**src/rtl/pc_seq_pkg.sv**
```systemverilog
// Shared types and defaults for the pc_sequencer fetch front end.
// The optional trap redirect (macro PC_SEQ_TRAP_EN) uses TRAP_VECTOR_DEF as its default vector.
`timescale 1ns/1ps
package pc_seq_pkg;

    typedef logic [63:0] addr_t;

    typedef enum logic [1:0] {
        ST_BOOT     = 2'd0,
        ST_ISSUE    = 2'd1,
        ST_WAIT_ACK = 2'd2,
        ST_HOLD     = 2'd3
    } state_e;

    localparam addr_t PC_RESET_DEF    = 64'h0;
    localparam addr_t PC_STEP_DEF     = 64'h1;
    localparam addr_t TRAP_VECTOR_DEF = 64'h100;

    // Sequential advance; the 64-bit result truncates, so the top address wraps to zero.
    function automatic addr_t pc_advance(input addr_t pc, input addr_t step);
        return pc + step;
    endfunction

endpackage

```
**src/rtl/pc_redirect_sel.sv**
```systemverilog
// Combinational next-pc select: trap > branch > pending redirect > sequential advance.
// The trap input exists only when PC_SEQ_TRAP_EN is defined.
`timescale 1ns/1ps
module pc_redirect_sel
    import pc_seq_pkg::*;
#(
    parameter addr_t PC_STEP = PC_STEP_DEF
`ifdef PC_SEQ_TRAP_EN
    ,
    parameter addr_t TRAP_VECTOR = TRAP_VECTOR_DEF
`endif
) (
    input  logic  accept_i,
    input  logic  idle_i,
    input  logic  branch_valid_i,
    input  addr_t branch_target_i,
`ifdef PC_SEQ_TRAP_EN
    input  logic  trap_valid_i,
`endif
    input  logic  pend_valid_i,
    input  addr_t pend_target_i,
    input  addr_t pc_i,
    output addr_t next_pc_o,
    output logic  drop_o,
    output logic  pend_set_o,
    output logic  pend_clr_o,
    output addr_t redir_target_o
);

    logic  redir_now;
    addr_t redir_tgt;

    always_comb begin
        redir_now = branch_valid_i;
        redir_tgt = branch_target_i;
`ifdef PC_SEQ_TRAP_EN
        if (trap_valid_i) begin
            redir_now = 1'b1;
            redir_tgt = TRAP_VECTOR;
        end
`endif
    end

    always_comb begin
        next_pc_o  = pc_i;
        drop_o     = 1'b0;
        pend_set_o = 1'b0;
        pend_clr_o = 1'b0;
        if (accept_i) begin
            // A same-cycle redirect beats an older pending one; either drops the response.
            pend_clr_o = 1'b1;
            if (redir_now) begin
                next_pc_o = redir_tgt;
                drop_o    = 1'b1;
            end else if (pend_valid_i) begin
                next_pc_o = pend_target_i;
                drop_o    = 1'b1;
            end else begin
                next_pc_o = pc_advance(pc_i, PC_STEP);
            end
        end else if (idle_i) begin
            if (redir_now) begin
                next_pc_o = redir_tgt;
            end
        end else begin
            // Request outstanding: park the redirect so imem_addr stays stable until ack.
            pend_set_o = redir_now;
        end
    end

    assign redir_target_o = redir_tgt;

endmodule

```
**src/rtl/pc_sequencer.sv**
```systemverilog
// Instruction fetch PC sequencer: one outstanding imem request, branch redirects, stall hold.
// Define PC_SEQ_TRAP_EN to add the trap_valid input and TRAP_VECTOR parameter.
`timescale 1ns/1ps
module pc_sequencer
    import pc_seq_pkg::*;
#(
    parameter addr_t PC_RESET = PC_RESET_DEF,
    parameter addr_t PC_STEP  = PC_STEP_DEF
`ifdef PC_SEQ_TRAP_EN
    ,
    parameter addr_t TRAP_VECTOR = TRAP_VECTOR_DEF
`endif
) (
    input  logic        clk,
    input  logic        rst,
    input  logic        branch_valid,
    input  logic [63:0] branch_target,
    input  logic        stall,
`ifdef PC_SEQ_TRAP_EN
    input  logic        trap_valid,
`endif
    output logic        imem_req,
    output logic [63:0] imem_addr,
    input  logic        imem_ack,
    output logic        fetch_valid,
    output logic [63:0] fetch_pc
);

    state_e state_q, state_d;
    addr_t  pc_q, pc_d;
    logic   pend_valid_q, pend_valid_d;
    addr_t  pend_tgt_q, pend_tgt_d;
    logic   fetch_valid_q, fetch_valid_d;
    addr_t  fetch_pc_q, fetch_pc_d;

    logic  accept;
    logic  idle;
    addr_t next_pc;
    logic  drop;
    logic  pend_set;
    logic  pend_clr;
    addr_t redir_tgt;

    pc_redirect_sel #(
        .PC_STEP         (PC_STEP)
`ifdef PC_SEQ_TRAP_EN
        ,
        .TRAP_VECTOR     (TRAP_VECTOR)
`endif
    ) u_redirect_sel (
        .accept_i        (accept),
        .idle_i          (idle),
        .branch_valid_i  (branch_valid),
        .branch_target_i (branch_target),
`ifdef PC_SEQ_TRAP_EN
        .trap_valid_i    (trap_valid),
`endif
        .pend_valid_i    (pend_valid_q),
        .pend_target_i   (pend_tgt_q),
        .pc_i            (pc_q),
        .next_pc_o       (next_pc),
        .drop_o          (drop),
        .pend_set_o      (pend_set),
        .pend_clr_o      (pend_clr),
        .redir_target_o  (redir_tgt)
    );

    always_ff @(posedge clk or posedge rst) begin
        if (rst) begin
            state_q <= ST_BOOT;
        end else begin
            state_q <= state_d;
        end
    end

    always_comb begin
        state_d = state_q;
        case (state_q)
            ST_BOOT:     state_d = ST_ISSUE;
            ST_ISSUE,
            ST_WAIT_ACK: begin
                if (imem_ack) begin
                    state_d = stall ? ST_HOLD : ST_ISSUE;
                end else begin
                    state_d = ST_WAIT_ACK;
                end
            end
            ST_HOLD:     state_d = stall ? ST_HOLD : ST_ISSUE;
            default:     state_d = ST_BOOT;
        endcase
    end

    always_comb begin
        imem_req  = (state_q == ST_ISSUE) || (state_q == ST_WAIT_ACK);
        imem_addr = pc_q;
        accept    = imem_req && imem_ack;
        idle      = (state_q == ST_BOOT) || (state_q == ST_HOLD);
    end

    always_comb begin
        pc_d          = next_pc;
        pend_valid_d  = pend_set ? 1'b1 : (pend_clr ? 1'b0 : pend_valid_q);
        pend_tgt_d    = pend_set ? redir_tgt : pend_tgt_q;
        fetch_valid_d = accept && !drop;
        fetch_pc_d    = (accept && !drop) ? pc_q : fetch_pc_q;
    end

    always_ff @(posedge clk or posedge rst) begin
        if (rst) begin
            pc_q          <= PC_RESET;
            pend_valid_q  <= 1'b0;
            pend_tgt_q    <= '0;
            fetch_valid_q <= 1'b0;
            fetch_pc_q    <= '0;
        end else begin
            pc_q          <= pc_d;
            pend_valid_q  <= pend_valid_d;
            pend_tgt_q    <= pend_tgt_d;
            fetch_valid_q <= fetch_valid_d;
            fetch_pc_q    <= fetch_pc_d;
        end
    end

    assign fetch_valid = fetch_valid_q;
    assign fetch_pc    = fetch_pc_q;

endmodule

```
**config.mk**
```make
export PLATFORM = asap7
export DESIGN_NAME = pc_sequencer
export DESIGN_NICKNAME = d
export VERILOG_FILES = /design/src/rtl/pc_seq_pkg.sv /design/src/rtl/pc_redirect_sel.sv /design/src/rtl/pc_sequencer.sv
export SDC_FILE = /design/constraint.sdc
export NUM_CORES = 1
export LEC_CHECK = 0
export BUFFER_PORTS_ARGS = -buffer_cell BUFx4_ASAP7_75t_R
export CAP_MARGIN = 25
export CORE_ASPECT_RATIO = 1.5
export CORE_MARGIN = 1
export CORE_UTILIZATION = 38
export CORNER = BC
export DETAILED_ROUTE_END_ITERATION = 12
export GPL_ROUTABILITY_DRIVEN = 0
export SYNTH_ARGS = -nofsm -noshare
export SYNTH_HDL_FRONTEND = slang
export SYNTH_SLANG_ARGS = --single-unit
```
**constraint.sdc**
```tcl
# times in ps, capacitances in fF
create_clock -name clk -period 410 [get_ports clk]
set_input_delay 61.5 -clock clk [delete_from_list [all_inputs] [get_ports clk]]
set_output_delay 61.5 -clock clk [all_outputs]
set_load 0.5 [all_outputs]
```
==> reports/qor.yml, run 1 <==
outcome: "completed"
viasPerCell: 7.11
setup_slack_ps: 67.6
num_antenna_cells: 0
crit_family: "simple AND/OR/NAND/NOR gates"
totalNegativeSetupSlack_ps: 0
synth_ff_type: "DFFASRHQNx1"
fmax_mhz: 2920
synth_cell_types: 36
drt_first_iter_violations: 291
final_cell_mix: "BUFx4 (198), DFFASRHQNx1 (196), TIEHIx1 (196)"
start_util_pct: 38.6
dp_hpwl_um: 2710
critical_path_arrival_ps: 386
drc_errors: 0
placed_cell_area_um2: 186
critPathKind: "reg -> reg"
cts_setup_buffers: 0
ios: 199
grt_usage_pct: 9.47
endpoint_kind: "register"
power.leakage_nw: 93.0
fin_area_um2: 194
critPathMaxStageDelay_ps: 59
fin_crit_sh_pct: 83.5
fin_util_pct: 47.8
syn2layout_area_growth_pct: 23.9
ant_nets: 0
synth-seq-area-share_pct: 47.5
cp_max_fo: 30
core_um2: 406
syn_area_um2: 157
synth_cells: 1111
final_cells: 1652
cp_cell_sequence: "OR4x2, OR4x1, OR2x2, OR5x1, OA211x2, AOI211x1"
die_area_um2: 499
cts-root-buf: "BUFx8"
wl_um: 3950
fin_nets: 1526
final_common_cell: "BUFx4"
min_path_type: "in -> reg"
grt_pass1_wl_um: 5960
clockBufferDepth: 2
period_needed_ps: 342
vias: 11751
p_per_area_mw_per_mm2: 21500
numCtsBuffers: 17
clk_latency_ps: 63
portBuffers: 198
finalClockSkew_ps: 6.17
place_ws_ps: 61.5
avgSynthCellArea_um2: 0.141
rows: 91
dr.pass1.iters: 4
synth_seq_cells: 196
r2r_cells: 6
grt_setup_unrepaired: "false"
placedCellCount: 1620
yosys_warnings: 1
grt_pass1_vias: 10573
tightest_slew_ps: 220
maxSlewViolCount: 0
setup_viol: 0
holdPathStages: 2
cts_htree_levels: 4
hold_slack_ps: 18.2
cts_resized: 0
die_y_um: 26.9
final_hold_viol_count: 0
async_flop_share_pct: 100
slew_headroom_pct: 31.3
grt_start_max_net_pins: 88
cts_sinks: 196
die_w_um: 18.6
hold_buffers: 0
path_depth: 6
critPathLaunchType: "register"
vdd_drop_max_v: 0.00786
power_mw: 4.16
worstPathRequired_ps: 453
crit_path_top_delay_cell: "DFFASRHQNx1"
path_clk_slew_ps: 14
tritoncts: "built"
cp.buffers_inverters: 0
drive_gt1_share_pct: 33.3
cap_violations: 0
grt_remaining_overflow: 0
wire_per_inst_um: 2.39
## path summary, 6_finish.rpt
check / endpoint / from / slack, ps
hold / removal: pend_tgt_q[56]$_DFFE_PP0P_ / branch_target[56] / 18
setup / recovery: imem_addr[39]$_DFFE_PP0P_ / imem_addr[0]$_DFFE_PP0P_ / 68
max in group asynchronous: fetch_pc[3]$_DFFE_PP0P_ / rst / 249
hold reg to reg: fetch_pc[3]$_DFFE_PP0P_ / fetch_pc[3]$_DFFE_PP0P_ / 40
min in group asynchronous: fetch_pc[33]$_DFFE_PP0P_ / rst / 26
setup reg to reg: imem_addr[39]$_DFFE_PP0P_ / imem_addr[0]$_DFFE_PP0P_ / 68
## Yosys cell counts (10+ instances only)
cell type | number | area (µm²)
AO21x1 | 49 | 4.29
NAND2x1 | 151 | 13.2
OA222x2 | 36 | 6.30
AOI22x1 | 21 | 3.06
OA211x2 | 12 | 1.40
AO221x1 | 17 | 2.48
DFFASRHQNx1 | 196 | 74.3
OAI21x1 | 11 | 1.28
NOR2x1 | 17 | 1.49
AOI21x1 | 19 | 2.22
OR4x1 | 34 | 3.47
INVx1 | 196 | 8.57
OA21x2 | 165 | 16.8
BUFx2 | 79 | 5.76
OR2x2 | 10 | 0.875
AND3x1 | 11 | 0.962
OR3x1 | 32 | 2.80
## final cells by class
type | instances | area [µm²]
Fill cell | 2163 | 212
Tap cell | 182 | 5.31
Inverter | 197 | 8.70
Clock inverter | 8 | 0.948
Multi-Input combinational cell | 631 | 67.2
Clock buffer | 24 | 6.56
Tie cell | 196 | 8.57
Timing Repair Buffer | 218 | 22.3
Sequential cell | 196 | 74.3
## layer usage
layer	wire (µm)	track usage, %	vias up
M7	0	0	-
M6	0	0	0
M5	117	2.61	0
M4	325	2.75	104
M3	2000	19.7	644
M2	1500	21.2	6748
M1	-	-	4255
## flip-flops by register name, summed over array words and instances, names as in the netlist
register and flops:
fetch_valid 1, pend_valid_q 1, state_q 2, imem_addr 64, pend_tgt_q 64, fetch_pc 64
## power breakdown
group          leakage [nW]  internal [mW]  total, mW  switching [mW]
logic                  62.5           1.04       1.72           0.681
registers              23.4           1.28       1.66           0.385
clock network          7.08          0.467      0.779           0.312
## cell families after synthesis
logic type / after synthesis / synth area share (%)
AOI/OAI and AO/OA: 354 / 26.5
xor gates and xnor gates: 2 / 0.214
buffers and inverters: 283 / 9.66
DFF: 196 / 47.5
other: 1 / 0.0279
and+or+nand+nor: 275 / 16.1
## worst register-to-register path: cells and delay by family, from the launching register on
kind / cells / stage delay [ps]
AOI/OAI and AO/OA: 2 / 38
DFF: 1 / 59
and+or+nand+nor: 4 / 227
No activity file was read; power rests on OpenSTA's default activity.
==> run 2: changes to the inputs <==
==> constraint.sdc (replaced) <==
# times in ps, capacitances in fF
create_clock -name clk -period 270 [get_ports clk]
set_input_delay 40.5 -clock clk [delete_from_list [all_inputs] [get_ports clk]]
set_output_delay 40.5 -clock clk [all_outputs]
set_load 0.5 [all_outputs]
==> reports/qor.yml, run 2 (synthesis gave the netlist of run 1 again) <==
outcome: "completed"  # unchanged
wire_per_inst_um: 2.26  # was 2.39 µm
start_util_pct: 38.6  # unchanged
cap_violations: 0  # unchanged
wl_m3_um: 2110  # was 2000 µm
critPathKind: "reg -> reg"  # unchanged
combPwrFrac_pct: 47.3  # was 41.3%
fin_area_um2: 205  # was 194 µm²
path_clk_slew_ps: 11  # was 14 ps
die_w_um: 18.6  # unchanged
grt_start_max_net_pins: 47  # was 88
grt_pass1_vias: 11435  # was 10,573
worstPathRequired_ps: 313  # was 453 ps
final_common_cell: "BUFx4"  # unchanged
final_cell_mix: "BUFx4 (198), DFFASRHQNx1 (196), TIEHIx1 (196)"  # unchanged
final_hold_viol_count: 0  # unchanged
ios: 199  # unchanged
grt_pass1_wl_um: 6200  # was 5960 µm
cts_htree_levels: 4  # unchanged
grt_remaining_overflow: 0  # unchanged
die_y_um: 26.9  # unchanged
seq_power_share_pct: 35.1  # was 40.0%
m2_length_um: 1470  # was 1500 µm
syn2layout_area_growth_pct: 31.2  # was 23.9%
critical_path_arrival_ps: 304  # was 386 ps
cp_cell_sequence: "OR4x2, OR4x1, OR2x2, BUFx6f, OR5x1, OA211x2, AOI211x1"  # was OR4x2, OR4x1, OR2x2, OR5x1, OA211x2, AOI211x1
vdd_drop_max_v: 0.0113  # was 0.00786 V
crit_path_top_delay_cell: "DFFASRHQNx1"  # unchanged
finalClockSkew_ps: 6.01  # was 6.17 ps
numCtsBuffers: 17  # unchanged
vias: 12345  # was 11,751
rows: 91  # unchanged
period_needed_ps: 261  # was 342 ps
endpoint_kind: "register"  # unchanged
placed_cell_area_um2: 193  # was 186 µm²
drt_first_iter_violations: 208  # was 291
cp.buffers_inverters: 1  # was 0
highest_layer: "M7"  # was M5
crit_family: "simple AND/OR/NAND/NOR gates"  # unchanged
power.leakage_nw: 103  # was 93.0 nW
tritoncts: "built"  # unchanged
dp_hpwl_um: 2960  # was 2710 µm
setup_viol: 0  # unchanged
cts_sinks: 196  # unchanged
clockBufferDepth: 2  # unchanged
drive_gt1_share_pct: 39.1  # was 33.3%
grt_setup_unrepaired: "false"  # unchanged
portBuffers: 198  # unchanged
wl_m4_um: 339  # was 325 µm
cp_max_fo: 11  # was 30
dr.pass1.iters: 4  # unchanged
grt_usage_pct: 9.81  # was 9.47%
place_ws_ps: 13.6  # was 61.5 ps
fmax_mhz: 3840  # was 2920 MHz
die_area_um2: 499  # unchanged
totalNegativeSetupSlack_ps: 0  # unchanged
fin_nets: 1665  # was 1,526
setup_slack_ps: 9.29  # was 67.6 ps
num_antenna_cells: 0  # unchanged
p_switching_mw: 2.15  # was 1.38 mW
core_um2: 406  # unchanged
slew_headroom_pct: 71.1  # was 31.3%
cts-root-buf: "BUFx8"  # unchanged
viasPerCell: 6.90  # was 7.11
tightest_slew_ps: 92.5  # was 220 ps
maxSlewViolCount: 0  # unchanged
ant_nets: 0  # unchanged
p_int_mw: 4.40  # was 2.78 mW
cts_setup_buffers: 0  # unchanged
critPathMaxStageDelay_ps: 45  # was 59 ps
fin_crit_sh_pct: 96.6  # was 83.5%
wl_um: 4040  # was 3950 µm
cts_resized: 0  # unchanged
critPathLaunchType: "register"  # unchanged
p_per_area_mw_per_mm2: 31900  # was 21,500 mW/mm²
p_sw_share_pct: 32.8  # was 33.1%
min_path_type: "in -> async"  # was in -> reg
drc_errors: 0  # unchanged
p_clk_share_pct: 17.6  # was 18.7%
clk_latency_ps: 62  # was 63 ps
==> run 2: metal layers <==
layer  vias to the layer above  track usage, %
M1                        4532               -
M2                        7001            21.2
M3                         691            21.1
M4                         117            2.53
M5                           2            2.84
M6                           2               0
M7                           -          0.0111
==> run 2: worst paths after layout <==
check                                    startpoint                         to  slack (ps)  cells past startpoint
setup / recovery           imem_addr[3]$_DFFE_PP0P_  imem_addr[39]$_DFFE_PP0P_           9                      7
hold / removal                                  rst   fetch_pc[29]$_DFFE_PP0P_           4                      3
setup reg to reg           imem_addr[3]$_DFFE_PP0P_  imem_addr[39]$_DFFE_PP0P_           9                      7
hold reg to reg             fetch_pc[3]$_DFFE_PP0P_    fetch_pc[3]$_DFFE_PP0P_          40                      1
max in group asynchronous                       rst    fetch_pc[2]$_DFFE_PP0P_         191                      4
min in group clk                           imem_ack       state_q[0]$_DFF_PP0_           6                      3
==> run 2: layout make-up <==
cell class / count / area (µm²)
fill: 2187 / 201
sequential: 196 / 74.3
multi-input combinational: 631 / 67.2
timing repair buffer: 357 / 34.1
inverter: 197 / 8.70
tie: 196 / 8.57
clock buffer: 23 / 6.33
tap: 182 / 5.31
clock inverter: 8 / 0.773
==> run 2: worst register-to-register path: cells and delay by family, from the launching register on <==
kind | cells | stage delay, ps
AO/OA/AOI/OAI | 2 | 38
buffers and inverters | 1 | 18
flip-flops | 1 | 45
AND/OR/NAND/NOR | 4 | 143
==> run 2: stage by stage <==
step / hold WS (ps) / total power [mW] / utilization (%) / cells
2_1_floorplan: 38.1 / 4.26 / - / 1306
3_3_place_gp: 39.5 / 5.39 / 47.6 / 1693
3_5_place_dp: 39.7 / 5.41 / 47.6 / 1693
4_1_cts: 0.130 / 6.59 / 50.6 / 1789
5_1_grt: 1.81 / 6.77 / 50.6 / 1790
6_report: 3.57 / 6.55 / 50.6 / 1790
==> run 2: power groups by stage <==
stage,combinational [mW],sequential [mW],clock (mW)
after floorplan,1.90,2.36,0
after global placement,3.07,2.32,0
after detailed placement,3.08,2.33,0
after CTS,3.12,2.30,1.17
after global routing,3.25,2.33,1.20
final,3.10,2.30,1.15
==> run 2: repair_timing <==
| action | in CTS | in global routing |
|---|---|---|
| hold endpoints to repair | 84 | 1 |
| hold buffers | 65 | 1 |
| setup endpoints to repair | 0 | 0 |
